File: src/rtl/golay24_dec.sv
// Extended Golay {24,12,8} hard-decision decoder: syndrome error trapping over 23 cyclic
// shifts with x^16 / x^17 covering terms. Corrects up to 3 errors and detects 4.
`timescale 1ns/1ps
module golay24_dec #(
  parameter int pTAG_W = 1
) (
  input  logic              iclk,
  input  logic              ireset,
  input  logic              iclkena,
  input  logic              ival,
  input  logic [pTAG_W-1:0] itag,
  input  logic [23:0]       idat,
  output logic              ordy,
  output logic              oval,
  output logic [pTAG_W-1:0] otag,
  output logic [11:0]       odat,
  output logic [2:0]        onerr,
  output logic              odecfail
);

  localparam logic [11:0] GPOLY = 12'hC75;

  function automatic logic [10:0] mod_g(input logic [22:0] v);
    logic [22:0] r;
    r = v;
    for (int i = 22; i >= 11; i--) begin
      if (r[i]) r = r ^ (23'(GPOLY) << (i - 11));
    end
    return r[10:0];
  endfunction

  function automatic logic [4:0] wt23(input logic [22:0] v);
    logic [4:0] n;
    n = '0;
    for (int i = 0; i < 23; i++) n = n + 5'(v[i]);
    return n;
  endfunction

  localparam logic [10:0] S16 = mod_g(23'(1) << 16);
  localparam logic [10:0] S17 = mod_g(23'(1) << 17);

  typedef enum logic [1:0] {IDLE, LOAD, SEARCH, DONE} state_t;

  state_t              state_q;
  logic [4:0]          t_q;
  logic                found_q;
  logic [4:0]          nc_q;
  logic                oval_q;
  logic [pTAG_W-1:0]   otag_q;
  logic [11:0]         odat_q;
  logic [2:0]          onerr_q;
  logic                odecfail_q;

  logic [22:0]         c_q;
  logic [10:0]         s_q;
  logic                p_q;
  logic [11:0]         raw_q;
  logic                b23_q;
  logic [pTAG_W-1:0]   tag_q;

  logic                hit;
  logic [22:0]         e;
  logic [10:0]         s16x, s17x;
  logic [22:0]         c_fix;
  logic [22:0]         c_d;
  logic [10:0]         s_d;
  logic [4:0]          nc_d;
  logic [4:0]          sum_d;

  // One trapping step on the current rotation; only the first matching pattern is applied.
  always_comb begin
    s16x  = s_q ^ S16;
    s17x  = s_q ^ S17;
    hit   = 1'b0;
    e     = '0;
    if (!found_q) begin
      if (wt23({12'd0, s_q}) <= 5'd3) begin
        hit = 1'b1;
        e   = {12'd0, s_q};
      end else if (wt23({12'd0, s16x}) <= 5'd2) begin
        hit = 1'b1;
        e   = (23'd1 << 16) | {12'd0, s16x};
      end else if (wt23({12'd0, s17x}) <= 5'd2) begin
        hit = 1'b1;
        e   = (23'd1 << 17) | {12'd0, s17x};
      end
    end
    nc_d  = wt23(e);
    c_fix = c_q ^ e;
    c_d   = {c_fix[21:0], c_fix[22]};
    s_d   = hit ? 11'd0 : ({s_q[9:0], 1'b0} ^ (s_q[10] ? GPOLY[10:0] : 11'd0));
    // Residual parity of the corrected 24-bit word adds one error when it is odd.
    sum_d = nc_q + 5'(p_q ^ nc_q[0]);
  end

  always_ff @(posedge iclk or posedge ireset) begin
    if (ireset) begin
      state_q    <= IDLE;
      t_q        <= '0;
      found_q    <= 1'b0;
      nc_q       <= '0;
      oval_q     <= 1'b0;
      otag_q     <= '0;
      odat_q     <= '0;
      onerr_q    <= '0;
      odecfail_q <= 1'b0;
    end else if (iclkena) begin
      oval_q <= 1'b0;
      case (state_q)
        IDLE: begin
          if (ival) state_q <= LOAD;
        end
        LOAD: begin
          found_q <= 1'b0;
          nc_q    <= '0;
          t_q     <= '0;
          state_q <= SEARCH;
        end
        SEARCH: begin
          if (hit) begin
            found_q <= 1'b1;
            nc_q    <= nc_d;
          end
          if (t_q == 5'd22) state_q <= DONE;
          else              t_q     <= t_q + 5'd1;
        end
        DONE: begin
          oval_q <= 1'b1;
          otag_q <= tag_q;
          if (found_q && sum_d <= 5'd3) begin
            onerr_q    <= sum_d[2:0];
            odecfail_q <= 1'b0;
            odat_q     <= c_q[22:11];
          end else begin
            onerr_q    <= 3'd4;
            odecfail_q <= 1'b1;
            odat_q     <= raw_q;
          end
          state_q <= IDLE;
        end
        default: state_q <= IDLE;
      endcase
    end
  end

  // Datapath registers carry no reset; they are always reloaded before use.
  always_ff @(posedge iclk) begin
    if (iclkena) begin
      case (state_q)
        IDLE: begin
          if (ival) begin
            c_q   <= {idat[11:0], idat[22:12]};
            raw_q <= idat[11:0];
            b23_q <= idat[23];
            tag_q <= itag;
          end
        end
        LOAD: begin
          s_q <= mod_g(c_q);
          p_q <= ^{b23_q, c_q};
        end
        SEARCH: begin
          c_q <= c_d;
          s_q <= s_d;
        end
        default: ;
      endcase
    end
  end

  assign ordy     = (state_q == IDLE);
  assign oval     = oval_q;
  assign otag     = otag_q;
  assign odat     = odat_q;
  assign onerr    = onerr_q;
  assign odecfail = odecfail_q;

endmodule

File: config.mk
export PLATFORM = ihp-sg13g2
export DESIGN_NAME = golay24_dec
export DESIGN_NICKNAME = d
export VERILOG_FILES = /design/src/rtl/golay24_dec.sv
export SDC_FILE = /design/constraint.sdc
export NUM_CORES = 1
export LEC_CHECK = 0
export BUFFER_PORTS_ARGS = -buffer_cell sg13g2_buf_2
export CORE_ASPECT_RATIO = 1.25
export CORE_UTILIZATION = 52
export CTS_CLUSTER_SIZE = 5
export DETAILED_ROUTE_END_ITERATION = 16
export PLACE_DENSITY = 0.82
export SETUP_SLACK_MARGIN = 0.2
export SLEW_MARGIN = 30
export SYNTH_ARGS = -nofsm -noshare
export SYNTH_HDL_FRONTEND = slang
export SYNTH_SLANG_ARGS = --single-unit
File: constraint.sdc
create_clock -name iclk -period 3.35 [get_ports iclk]
set_input_delay 0.5025 -clock iclk [delete_from_list [all_inputs] [get_ports iclk]]
set_output_delay 0.5025 -clock iclk [all_outputs]
set_load 0.05 [all_outputs]
==> impl_metrics.sql, run 1 <==
INSERT INTO impl_metrics (metric_group, metric, value, unit) VALUES
('synth', 'yosys.cell_types.count', '33', ''),
('route', 'wl_metal2', '12530', 'um'),
('sta', 'slew_headroom', '86.06', '%'),
('synth', 'post_synth_top_flop', 'sg13g2_dfrbpq_1', ''),
('setup_path', 'crit_fanout', '8', ''),
('floorplanning', 'total_die_area', '31470', 'um2'),
('global_route', 'global_route.overflow_total', '0', ''),
('worst_hold_path', 'min_from', 'onerr[0]', ''),
('setup_path', 'rrSetupSlack', '430', 'ps'),
('global_route', 'grt_antenna_before_repair', '0', ''),
('route', 'drt-initial-drc-count', '808', ''),
('worst_hold_path', 'hold-path-cell-count', '2', ''),
('clock_network', 'clockRootBuffer', 'sg13g2_buf_8', ''),
('synth', 'synth_commonest_cells', 'sg13g2_xnor2_1 (92), sg13g2_dfrbpq_1 (76), sg13g2_buf_1 (63), sg13g2_o21ai_1 (54)', ''),
('setup_path', 'timing.reg2reg.worst_path_depth', '18', ''),
('sta', 'unrepaired_setup_endpoints_after_global_routing', 'no', ''),
('setup_path', 'end_kind', 'register', ''),
('global_route', 'grt_usage', '9.638', '%'),
('setup_path', 'critical_path.top_delay_family', 'buffers and inverters', ''),
('synth', 'yosys_reg_bits', '76', ''),
('cells_and_area', 'fin_nets', '850', ''),
('global_route', 'maximum_number_of_pins_on_one_net_before_global_route_repair', '17', ''),
('synth', 'postSynthCellCount', '704', ''),
('clock_network', 'clock_tree_from_tritoncts', 'done', ''),
('cells_and_area', 'area_growth', '14.52', '%'),
('sta', 'timing.fmax', '342.7', 'MHz'),
('place', 'place.port_buffers', '47', ''),
('sta', 'timing.final.crit_share', '87.11', '%'),
('route', 'wl_metal4', '2075', 'um'),
('worst_hold_path', 'min_to', 'onerr[0]', ''),
('floorplanning', 'io-pin-count', '48', ''),
('sta', 'layout_setup_ws', '431.9', 'ps'),
('outcome', 'run_status', 'finished, violations left', ''),
('synth', 'post_synth_instance_area', '10520', 'um2'),
('route', 'drt_pre_antenna_iters', '6', ''),
('floorplanning', 'well_tap_count', '0', ''),
('outcome', 'violations', 'max-fanout violations', ''),
('sta', 'setup_tns', '0', 'ps'),
('setup_path', 'cp-start-kind', 'register', ''),
('global_route', 'first_pass_grt_wire_length', '34880', 'um'),
('route', 'drc', '0', ''),
('sta', 'tightest_slew', '349.6', 'ps'),
('setup_path', 'worst-endpoint-required', '3500', 'ps'),
('sta', 'timing.final.hold_violations', '0', ''),
('route', 'totalWireLength', '22450', 'um'),
('clock_network', 'cts-root-to-sink-buffers', '2', ''),
('clock_network', 'clock_tree.htree_level_count', '4', ''),
('route', 'route.metal3.wl', '7822', 'um'),
('sta', 'final-setup-viol-count', '0', ''),
('setup_path', 'timing.critical_path.slowest_stage_cell', 'sg13g2_nand4_1', ''),
('place', 'placed_cells', '788', ''),
('synth', 'yosysWarningCount', '1', ''),
('setup_path', 'timing.critical_path.mode_cell', 'sg13g2_buf_1', ''),
('clock_network', 'insertion_delay', '290', 'ps'),
('route', 'avgViaCountPerCell', '6.751', ''),
('setup_path', 'r2r_start', 's_q[9]', ''),
('clock_network', 'cts_inserted_buffers', '17', ''),
('global_route', 'vias_in_the_first_global_route', '5233', ''),
('floorplanning', 'effective_utilization_at_floorplan', '53.57', '%'),
('setup_path', 'worstPathCellList', 'buf_1, buf_1, inv_1, buf_1, nand2_1, a21oi_1, o21ai_1, a221oi_1, a21o_1, buf_1, nand2_2, a221oi_1, buf_2, xnor2_1, nand4_1, nand3_1, nand3b_1, a221oi_1', ''),
('clock_network', 'clkSlewWorstSetupHoldPaths', '30', 'ps'),
('clock_network', 'cts-resized-gates', '0', ''),
('route', 'dr_total_vias', '5556', ''),
('cells_and_area', 'num-fill-cells', '979', ''),
('synth', 'netlist.area_leader.share', '35.39', '%'),
('synth', 'most_numerous_cell_in_the_yosys_netlist', 'sg13g2_xnor2_1', ''),
('sta', 'fanout_violations', '1', ''),
('synth', 'post_synth_main_area_contributors', 'sg13g2_dfrbpq_1 (35%), sg13g2_xnor2_1 (13%), sg13g2_mux2_1 (7.9%)', ''),
('setup_path', 'worst_ep_arrival_time', '3070', 'ps'),
('synth', 'post-synth-top-area-cell', 'sg13g2_dfrbpq_1', ''),
('sta', 'worst_hold_slack', '283.6', 'ps');
cell usage in the layout (no fill, tap or decap):
cell type and instances:
sg13g2_buf_2 50, sg13g2_tiehi 49, sg13g2_nand2_2 2, sg13g2_or3_1 4, sg13g2_buf_1 69, sg13g2_nor4_1 6, sg13g2_dfrbpq_1 76, sg13g2_nor2_2 1
sg13g2_a221oi_1 27, sg13g2_nor3_1 15, sg13g2_nand3b_1 4, sg13g2_o21ai_1 54, sg13g2_nand4_1 6, sg13g2_a22oi_1 9, sg13g2_nand3_1 18, sg13g2_and3_1 5
sg13g2_mux2_1 46, sg13g2_or2_1 6, sg13g2_xnor2_1 92, sg13g2_or4_1 2, sg13g2_nand2_1 51, sg13g2_nor2b_1 10, sg13g2_and2_1 20, sg13g2_inv_1 28
sg13g2_and4_1 2, sg13g2_buf_8 1, sg13g2_nor2_1 42, sg13g2_nand2b_1 8, sg13g2_buf_16 16, sg13g2_a21o_1 20, sg13g2_a21oi_1 51, sg13g2_xor2_1 32
sg13g2_nor4_2 1
worst register-to-register path: stages, from the launching register on:
cell and delay [ps]:
sg13g2_dfrbpq_1 190, sg13g2_buf_1 140, sg13g2_buf_1 190, sg13g2_inv_1 150
sg13g2_buf_1 180, sg13g2_nand2_1 100, sg13g2_a21oi_1 110, sg13g2_o21ai_1 100
sg13g2_a221oi_1 230, sg13g2_a21o_1 150, sg13g2_buf_1 170, sg13g2_nand2_2 90
sg13g2_a221oi_1 150, sg13g2_buf_2 130, sg13g2_xnor2_1 130, sg13g2_nand4_1 250
sg13g2_nand3_1 80, sg13g2_nand3b_1 90, sg13g2_a221oi_1 140
area by class of cell:
cell class,instances,area [um2],area share [%]
inverter,24,130.6,1.084
tie,49,355.6,2.952
sequential,76,3723,30.90
clock inverter,4,21.77,0.1807
multi-input combinational,534,6113,50.74
timing repair buffer,119,954.4,7.922
clock buffer,17,749.3,6.220
logic make-up (layout without fill, tap and decap cells):
group           Yosys count  in the layout  synth area share (%)
simple gates            203            203                 16.94
xor+xnor                124            124                 17.11
flops                    76             76                 35.39
mux                      46             46                 7.934
other cells               1             49               0.06899
buf+inv                  93            164                 6.433
compound gates          161            161                 16.12
state kept, by name (all words and copies together), names as in the netlist:
register  cells
t_q           5
c_q          23
nc_q          2
onerr         3
tag_q         1
state_q       2
otag          1
found_q       1
p_q           1
raw_q        12
odat         12
b23_q         1
s_q          11
oval          1
per-layer routing:
metal	global-route usage (%)	vias to the layer above	part of all wire [%]
Metal1	-	2656	-
Metal2	28.11	2562	56
Metal3	11.71	326	35
Metal4	0.8886	12	9.2
Metal5	0	-	0.098
repair_timing:
action / in CTS / in global routing
hold buffers: 0 / 0
setup buffers: 0 / 14
endpoints found under the setup margin: 0 / 9
metrics by stage:
stage	utilization [%]	area, um2
after global routing	61.35	12050
after global placement	56.87	11170
after CTS	60.80	11940
final	61.35	12050
after floorplan	-	10870
after detailed placement	56.87	11170
worst max path at each step:
stage          endpoint  depth (start not counted)  slack (ps)
6_report        nc_q[1]                         18         430
5_1_grt         nc_q[1]                         18         210
4_1_cts         nc_q[1]                         17         420
3_5_place_dp    nc_q[1]                         17         450
3_3_place_gp    nc_q[1]                         16         550
2_1_floorplan   nc_q[1]                         16         750
Power of run 1 is not shown: default switching activity piles up to over one toggle a cycle in this logic, so the estimate is an artifact.
==> run 2, diff against run 1 <==
- ABC_AREA: default -> 1
- PLACE_DENSITY: 0.82 -> 0.83
==> run 2 against run 1 <==
  * The run still ends with max-fanout violations unresolved
  * Design area down 4.2%
  * Maximum frequency decreased by 6.6%
  * Critical endpoint unchanged
  * Die area is 4.5% lower
  * Sequential share of layout area up 1.4 points
  * Worst setup slack got worse by 210 ps
  * Critical path type unchanged
  * Utilization grew 0.80 points
  * First-iteration DRC count is 60% lower
  * Critical path depth is 10 higher
  * Sequential cell count unchanged
  * Non-clock buffer count decreased by 11
  * Global-route usage is 0.91 points lower
==> impl_metrics.sql, run 2 <==
INSERT INTO impl_metrics (metric_group, metric, value, unit) VALUES
('clock_network', 'cts-root-to-sink-buffers', '2', ''),
('cells_and_area', 'insertedDiodeCount', '0', ''),
('clock_network', 'clockRootBuffer', 'sg13g2_buf_8', ''),
('synth', 'post_synth_instance_area', '9932', 'um2'),
('clock_network', 'clock_tree_from_tritoncts', 'done', ''),
('cells_and_area', 'most-common-layout-cells', 'sg13g2_xnor2_1 (94), sg13g2_nand2_1 (92), sg13g2_inv_1 (73), sg13g2_dfrbpq_1 (71), sg13g2_o21ai_1 (65)', ''),
('global_route', 'global_route.overflow_total', '0', ''),
('floorplanning', 'site_rows', '40', ''),
('floorplanning', 'die_width', '158.6', 'um'),
('route', 'avgViaCountPerCell', '6.000', ''),
('sta', 'timing.final.hold_violations', '0', ''),
('clock_network', 'clkSinkCount', '76', ''),
('sta', 'timing.final.crit_share', '93.23', '%'),
('synth', 'yosys.cell_types.count', '32', ''),
('sta', 'timing.clock.skew', '13.80', 'ps'),
('cells_and_area', 'most_frequent_standard_cell_in_the_layout_excluding_fill_and_tap_cells', 'sg13g2_xnor2_1', ''),
('setup_path', 'crit_fanout', '8', ''),
('setup_path', 'timing.critical_path.slowest_stage_cell', 'sg13g2_dfrbpq_2', ''),
('synth', 'post_synth_main_area_contributors', 'sg13g2_dfrbpq_1 (37%), sg13g2_xnor2_1 (14%), sg13g2_nand2_1 (6.9%)', ''),
('synth', 'synth_commonest_cells', 'sg13g2_nand2_1 (95), sg13g2_xnor2_1 (94), sg13g2_dfrbpq_1 (76), sg13g2_inv_1 (70), sg13g2_o21ai_1 (65)', ''),
('place', 'gpl.final_weighted_congestion', '0.5008', ''),
('route', 'dr_total_vias', '5082', ''),
('cells_and_area', 'fin_nets', '874', ''),
('global_route', 'maximum_number_of_pins_on_one_net_before_global_route_repair', '17', ''),
('outcome', 'violations', 'max-fanout violations', ''),
('place', 'place_area', '10540', 'um2'),
('floorplanning', 'total_die_area', '30060', 'um2'),
('cells_and_area', 'largest_reg_flops', '23', ''),
('place', 'dp_hpwl', '14890', 'um'),
('cells_and_area', 'regMostFlops', 'c_q', ''),
('run', 'max_cap_viol_count', '0', ''),
('route', 'drt-initial-drc-count', '326', ''),
('worst_hold_path', 'worst_hold_path_type', 'reg -> reg', ''),
('synth', 'post-synth-top-area-cell', 'sg13g2_dfrbpq_1', ''),
('clock_network', 'clock_tree.htree_level_count', '4', ''),
('cells_and_area', 'num-fill-cells', '932', ''),
('cells_and_area', 'area_growth', '16.26', '%'),
('place', 'place.port_buffers', '47', ''),
('clock_network', 'cts_inserted_buffers', '17', ''),
('synth', 'yosysWarningCount', '1', ''),
('sta', 'timing_max_transition_violations_final', '0', ''),
('setup_path', 'cp-start-kind', 'register', ''),
('global_route', 'vias_in_the_first_global_route', '4692', ''),
('route', 'drc', '0', ''),
('synth', 'most_numerous_cell_in_the_yosys_netlist', 'sg13g2_nand2_1', ''),
('sta', 'slew_headroom', '86.83', '%'),
('cells_and_area', 'stdcell_count', '847', ''),
('floorplanning', 'design.core.area', '18580', 'um2'),
('cells_and_area', 'drive_above_1_share', '12.99', '%'),
('cells_and_area', 'multi_input_area', '5378', 'um2'),
('clock_network', 'clkSlewWorstSetupHoldPaths', '30', 'ps'),
('setup_path', 'critical_path.max_stage_delay', '220', 'ps'),
('sta', 'timing.fmax', '320.2', 'MHz'),
('sta', 'final-setup-viol-count', '0', ''),
('synth', 'syn-mean-instance-area', '14.03', 'um2'),
('route', 'drt_pre_antenna_iters', '4', ''),
('floorplanning', 'effective_utilization_at_floorplan', '53.46', '%'),
('sta', 'timing.final.crit_period', '3123', 'ps'),
('synth', 'netlist.area_leader.share', '37.49', '%'),
('synth', 'postSynthCellCount', '708', ''),
('floorplanning', 'well_tap_count', '0', ''),
('global_route', 'first_pass_grt_wire_length', '30030', 'um'),
('route', 'routedWlPerCell', '22.94', 'um'),
('route', 'totalWireLength', '19430', 'um'),
('setup_path', 'critical_path_class', 'reg -> reg', ''),
('setup_path', 'worst-endpoint-required', '3530', 'ps'),
('cells_and_area', 'stdcell_area', '11550', 'um2'),
('clock_network', 'insertion_delay', '300', 'ps'),
('place', 'placed_cells', '799', ''),
('synth', 'yosys_reg_bits', '76', ''),
('sta', 'unrepaired_setup_endpoints_after_global_routing', 'yes', ''),
('sta', 'fanout_violations', '1', ''),
('global_route', 'grt_antenna_before_repair', '0', ''),
('synth', 'post_synth_top_flop', 'sg13g2_dfrbpq_1', ''),
('sta', 'tightest_slew', '330.2', 'ps'),
('synth', 'synth.yosys.seq_area_share', '37.49', '%'),
('route', 'drtAntennaViolNets', '0', ''),
('floorplanning', 'io-pin-count', '48', ''),
('cells_and_area', 'final-seq-area', '3732', 'um2'),
('setup_path', 'end_kind', 'register', ''),
('outcome', 'run_status', 'finished, violations left', ''),
('setup_path', 'worst_ep_arrival_time', '3300', 'ps'),
('setup_path', 'timing.critical_path.mode_cell', 'sg13g2_xnor2_1', ''),
('global_route', 'grt_usage', '8.727', '%'),
('floorplanning', 'fp.dieH', '189.5', 'um');
run 2: changes by cell type after synthesis, sizes merged, moves of 15 or more:
cell / previous run / this run
and2: 20 / 1
nand3: 18 / 49
xor2: 32 / 17
nand2: 53 / 117
a221oi: 27 / 0
mux2: 46 / 11
inv: 24 / 75
buf: 69 / 38
run 2: layout make-up:
cell class                 instances  area share [%]
inverter                          75           3.756
tie                               49           3.080
timing repair buffer             108           7.590
clock buffer                      17           6.490
sequential                        76           32.32
multi-input combinational        518           46.57
clock inverter                     4          0.1886
run 2: cell families (layout without fill, tap and decap cells):
logic type,Yosys count,in the layout,synth area share [%]
simple gates,234,234,19.58
compound gates,162,162,16.07
buf+inv,113,204,8.550
xor+xnor,111,111,16.22
flops,76,76,37.49
mux,11,11,2.010
other cells,1,49,0.07308
run 2: final timing paths:
kind | to | cells after the start | slack [ps] | startpoint
worst max-delay path | nc_q[1] | 28 | 230 | s_q[5]
worst min-delay path | onerr[1] | 2 | 290 | onerr[1]
worst max register to register | nc_q[1] | 28 | 230 | s_q[5]
worst min register to register | onerr[1] | 2 | 290 | onerr[1]
max in group asynchronous | t_q[3] | 3 | 2480 | ireset
min in group asynchronous | odat[11] | 2 | 560 | ireset
run 2: critical path, delay by kind of cell, from the launching register on:
| kind | cells | cell delay, ps |
|---|---|---|
| XOR/XNOR | 8 | 1260 |
| buffers and inverters | 2 | 80 |
| flip-flops | 1 | 220 |
| AND/OR/NAND/NOR | 18 | 1430 |
run 2: layer usage:
| metal | global-route usage, % | wire length, um |
|---|---|---|
| Metal4 | 0.07539 | 1381 |
| Metal3 | 11.64 | 7306 |
| Metal2 | 24.89 | 10750 |
| Metal5 | 0 | 0 |
run 2: timing repair:
item,in CTS,in global routing
resized for setup,0,12
setup buffers,3,24
endpoints found under the setup margin,2,6
hold buffers,0,0
pin swaps,1,29
run 2: stage by stage:
stage	worst slack (ps)	util [%]	hold WS [ps]	TNS, ps
floorplan	728.8	-	267.5	0
CTS	251.3	61.02	296.7	0
finish	226.7	62.15	294.5	0
global placement	237.6	56.71	278.6	0
detailed placement	143.5	56.71	283.0	0
global route	-44.68	62.15	310.7	-62.38
Power of run 2 is left out for the same reason.
==> run 3, diff against run 2 <==
- RECOVER_POWER: default -> 50
- clock period: 3.35 -> 3.4 ns (I/O delays scaled with it)
==> run 3 against run 2 <==
  * The flow still finishes with violations (max-fanout violations)
  * Cell count increased by 1.7%
  * First-iteration DRC count increased by 1.5%
  * Die area unchanged
  * Maximum frequency decreased by 2.5%
  * Worst setup slack got worse by 30 ps
  * Worst hold slack got worse by 2.6 ps
  * Routed wire length increased by 2.6%
  * Count of clock-buffer cells in the layout unchanged
  * Critical endpoint unchanged
  * Utilization increased by 0.54 points
==> impl_metrics.sql, run 3 (synthesis gave the netlist of run 2 again) <==
INSERT INTO impl_metrics (metric_group, metric, value, unit) VALUES
('clock_network', 'cts_inserted_buffers', '17', ''),
('sta', 'timing.final.crit_share', '94.21', '%'),
('global_route', 'grt_antenna_before_repair', '0', ''),
('floorplanning', 'die_width', '158.6', 'um'),
('setup_path', 'timing.critical_path.mode_cell', 'sg13g2_nand3_1', ''),
('route', 'dr_total_vias', '5096', ''),
('cells_and_area', 'num-fill-cells', '982', ''),
('setup_path', 'critical_path.max_stage_delay', '230', 'ps'),
('setup_path', 'timing.critical_path.slowest_stage_cell', 'sg13g2_dfrbpq_2', ''),
('cells_and_area', 'most_frequent_standard_cell_in_the_layout_excluding_fill_and_tap_cells', 'sg13g2_xnor2_1', ''),
('outcome', 'violations', 'max-fanout violations', ''),
('cells_and_area', 'final-seq-area', '3734', 'um2'),
('floorplanning', 'effective_utilization_at_floorplan', '53.46', '%'),
('sta', 'timing.final.hold_violations', '0', ''),
('route', 'avgViaCountPerCell', '5.919', ''),
('cells_and_area', 'regMostFlops', 'c_q', ''),
('place', 'placed_cells', '799', ''),
('route', 'wl_metal4', '1338', 'um'),
('global_route', 'grt_usage', '8.841', '%'),
('outcome', 'run_status', 'finished, violations left', ''),
('clock_network', 'cts-root-to-sink-buffers', '2', ''),
('sta', 'timing.clock.skew', '7.355', 'ps'),
('setup_path', 'end_kind', 'register', ''),
('sta', 'tightest_slew', '294.6', 'ps'),
('setup_path', 'crit_fanout', '6', ''),
('setup_path', 'worst_ep_arrival_time', '3380', 'ps'),
('route', 'route.metal3.wl', '7534', 'um'),
('setup_path', 'worst-endpoint-required', '3580', 'ps'),
('cells_and_area', 'drive_above_1_share', '11.96', '%'),
('cells_and_area', 'area_growth', '17.26', '%'),
('sta', 'timing_max_transition_violations_final', '0', ''),
('place', 'dpl_worst_slack', '188.8', 'ps'),
('cells_and_area', 'multi_input_area', '5411', 'um2'),
('sta', 'timing.fmax', '312.2', 'MHz'),
('clock_network', 'clockRootBuffer', 'sg13g2_buf_8', ''),
('route', 'routedWlPerCell', '23.17', 'um'),
('floorplanning', 'io-pin-count', '48', ''),
('global_route', 'global_route.overflow_total', '0', ''),
('cells_and_area', 'fin_nets', '888', ''),
('route', 'drt-initial-drc-count', '331', ''),
('sta', 'fanout_violations', '1', ''),
('place', 'place_area', '10540', 'um2'),
('route', 'drt_pre_antenna_iters', '4', ''),
('global_route', 'vias_in_the_first_global_route', '4818', ''),
('sta', 'final-setup-viol-count', '0', ''),
('sta', 'slew_headroom', '88.25', '%'),
('route', 'totalWireLength', '19950', 'um'),
('route', 'drc', '0', ''),
('floorplanning', 'total_die_area', '30060', 'um2'),
('floorplanning', 'site_rows', '40', ''),
('sta', 'unrepaired_setup_endpoints_after_global_routing', 'yes', ''),
('setup_path', 'critical_path_class', 'reg -> reg', ''),
('clock_network', 'clock_tree_from_tritoncts', 'done', ''),
('clock_network', 'cts_hold_fix_bufs', '0', ''),
('setup_path', 'cp-start-kind', 'register', ''),
('global_route', 'maximum_number_of_pins_on_one_net_before_global_route_repair', '17', ''),
('sta', 'layout_setup_ws', '196.8', 'ps'),
('floorplanning', 'well_tap_count', '0', ''),
('cells_and_area', 'stdcell_area', '11650', 'um2'),
('setup_path', 'timing.reg2reg.worst_path_depth', '26', ''),
('place', 'place.port_buffers', '47', ''),
('place', 'dp_hpwl', '15080', 'um'),
('clock_network', 'clkSinkCount', '76', ''),
('clock_network', 'insertion_delay', '300', 'ps'),
('floorplanning', 'design.core.area', '18580', 'um2'),
('clock_network', 'clkSlewWorstSetupHoldPaths', '30', 'ps'),
('worst_hold_path', 'worst_hold_path_type', 'reg -> reg', ''),
('worst_hold_path', 'hold-path-cell-count', '2', ''),
('cells_and_area', 'largest_reg_flops', '23', ''),
('cells_and_area', 'stdcell_count', '861', ''),
('route', 'drtAntennaViolNets', '0', ''),
('cells_and_area', 'most-common-layout-cells', 'sg13g2_xnor2_1 (94), sg13g2_buf_1 (93), sg13g2_nand2_1 (84), sg13g2_inv_1 (71), sg13g2_dfrbpq_1 (70)', ''),
('run', 'max_cap_viol_count', '0', ''),
('route', 'wl_metal2', '11070', 'um'),
('place', 'gpl.final_weighted_congestion', '0.5127', ''),
('sta', 'timing.final.crit_period', '3203', 'ps'),
('clock_network', 'clock_tree.htree_level_count', '4', ''),
('cells_and_area', 'insertedDiodeCount', '0', ''),
('global_route', 'first_pass_grt_wire_length', '30690', 'um'),
('floorplanning', 'fp.dieH', '189.5', 'um');
==> run 3: changes by cell type in the layout (fill, tap and decap cells not counted), moves of 2 or more <==
cell	change
sg13g2_inv_1	-2
sg13g2_nand2_1	-8
sg13g2_buf_2	-18
sg13g2_buf_1	+33
sg13g2_inv_2	+2
sg13g2_nand2_2	+8
==> run 3: cell type report <==
type                            instances  share of cell area [%]
Clock buffer                           17                   6.434
Clock inverter                          4                  0.1869
Inverter                               75                   3.754
Multi-Input combinational cell        518                   46.46
Sequential cell                        76                   32.06
Tie cell                               49                   3.053
Timing Repair Buffer                  122                   8.054
==> run 3: repair_timing <==
item / in CTS / in global routing
resized for setup: 0 / 24
setup buffers: 1 / 40
pin swaps: 0 / 42
setup endpoints to repair: 2 / 6
==> run 3: layer usage <==
| layer | part of all wire, % | GRT usage [%] | vias up |
|---|---|---|---|
| Metal1 | - | - | 2616 |
| Metal2 | 56 | 24.10 | 2277 |
| Metal3 | 38 | 11.88 | 203 |
| Metal4 | 6.7 | 1.086 | 0 |
| Metal5 | 0 | 0 | - |
==> run 3: final timing paths <==
path                            slack, ps  startpoint       end
worst max-delay path                  200      s_q[5]   nc_q[1]
worst min-delay path                  290    onerr[1]  onerr[1]
worst max register to register        200      s_q[5]   nc_q[1]
worst min register to register        290    onerr[1]  onerr[1]
max in group asynchronous            2530      ireset   odat[0]
min in group asynchronous             570      ireset      oval
==> run 3: stage by stage <==
| step | util [%] | hold slack [ps] | setup TNS [ps] |
|---|---|---|---|
| floorplan | - | 267.5 | 0 |
| global placement | 56.71 | 278.2 | 0 |
| detailed placement | 56.71 | 283.9 | 0 |
| CTS | 60.90 | 291.8 | 0 |
| global route | 62.69 | 308.9 | -69.31 |
| finish | 62.69 | 291.9 | 0 |
==> run 3: critical path, delay by kind of cell, from the launching register on <==
kind / cells / cell delay (ps)
xor+xnor: 7 / 1060
simple gates: 19 / 1800
flops: 1 / 230
Power of run 3 is left out for the same reason.
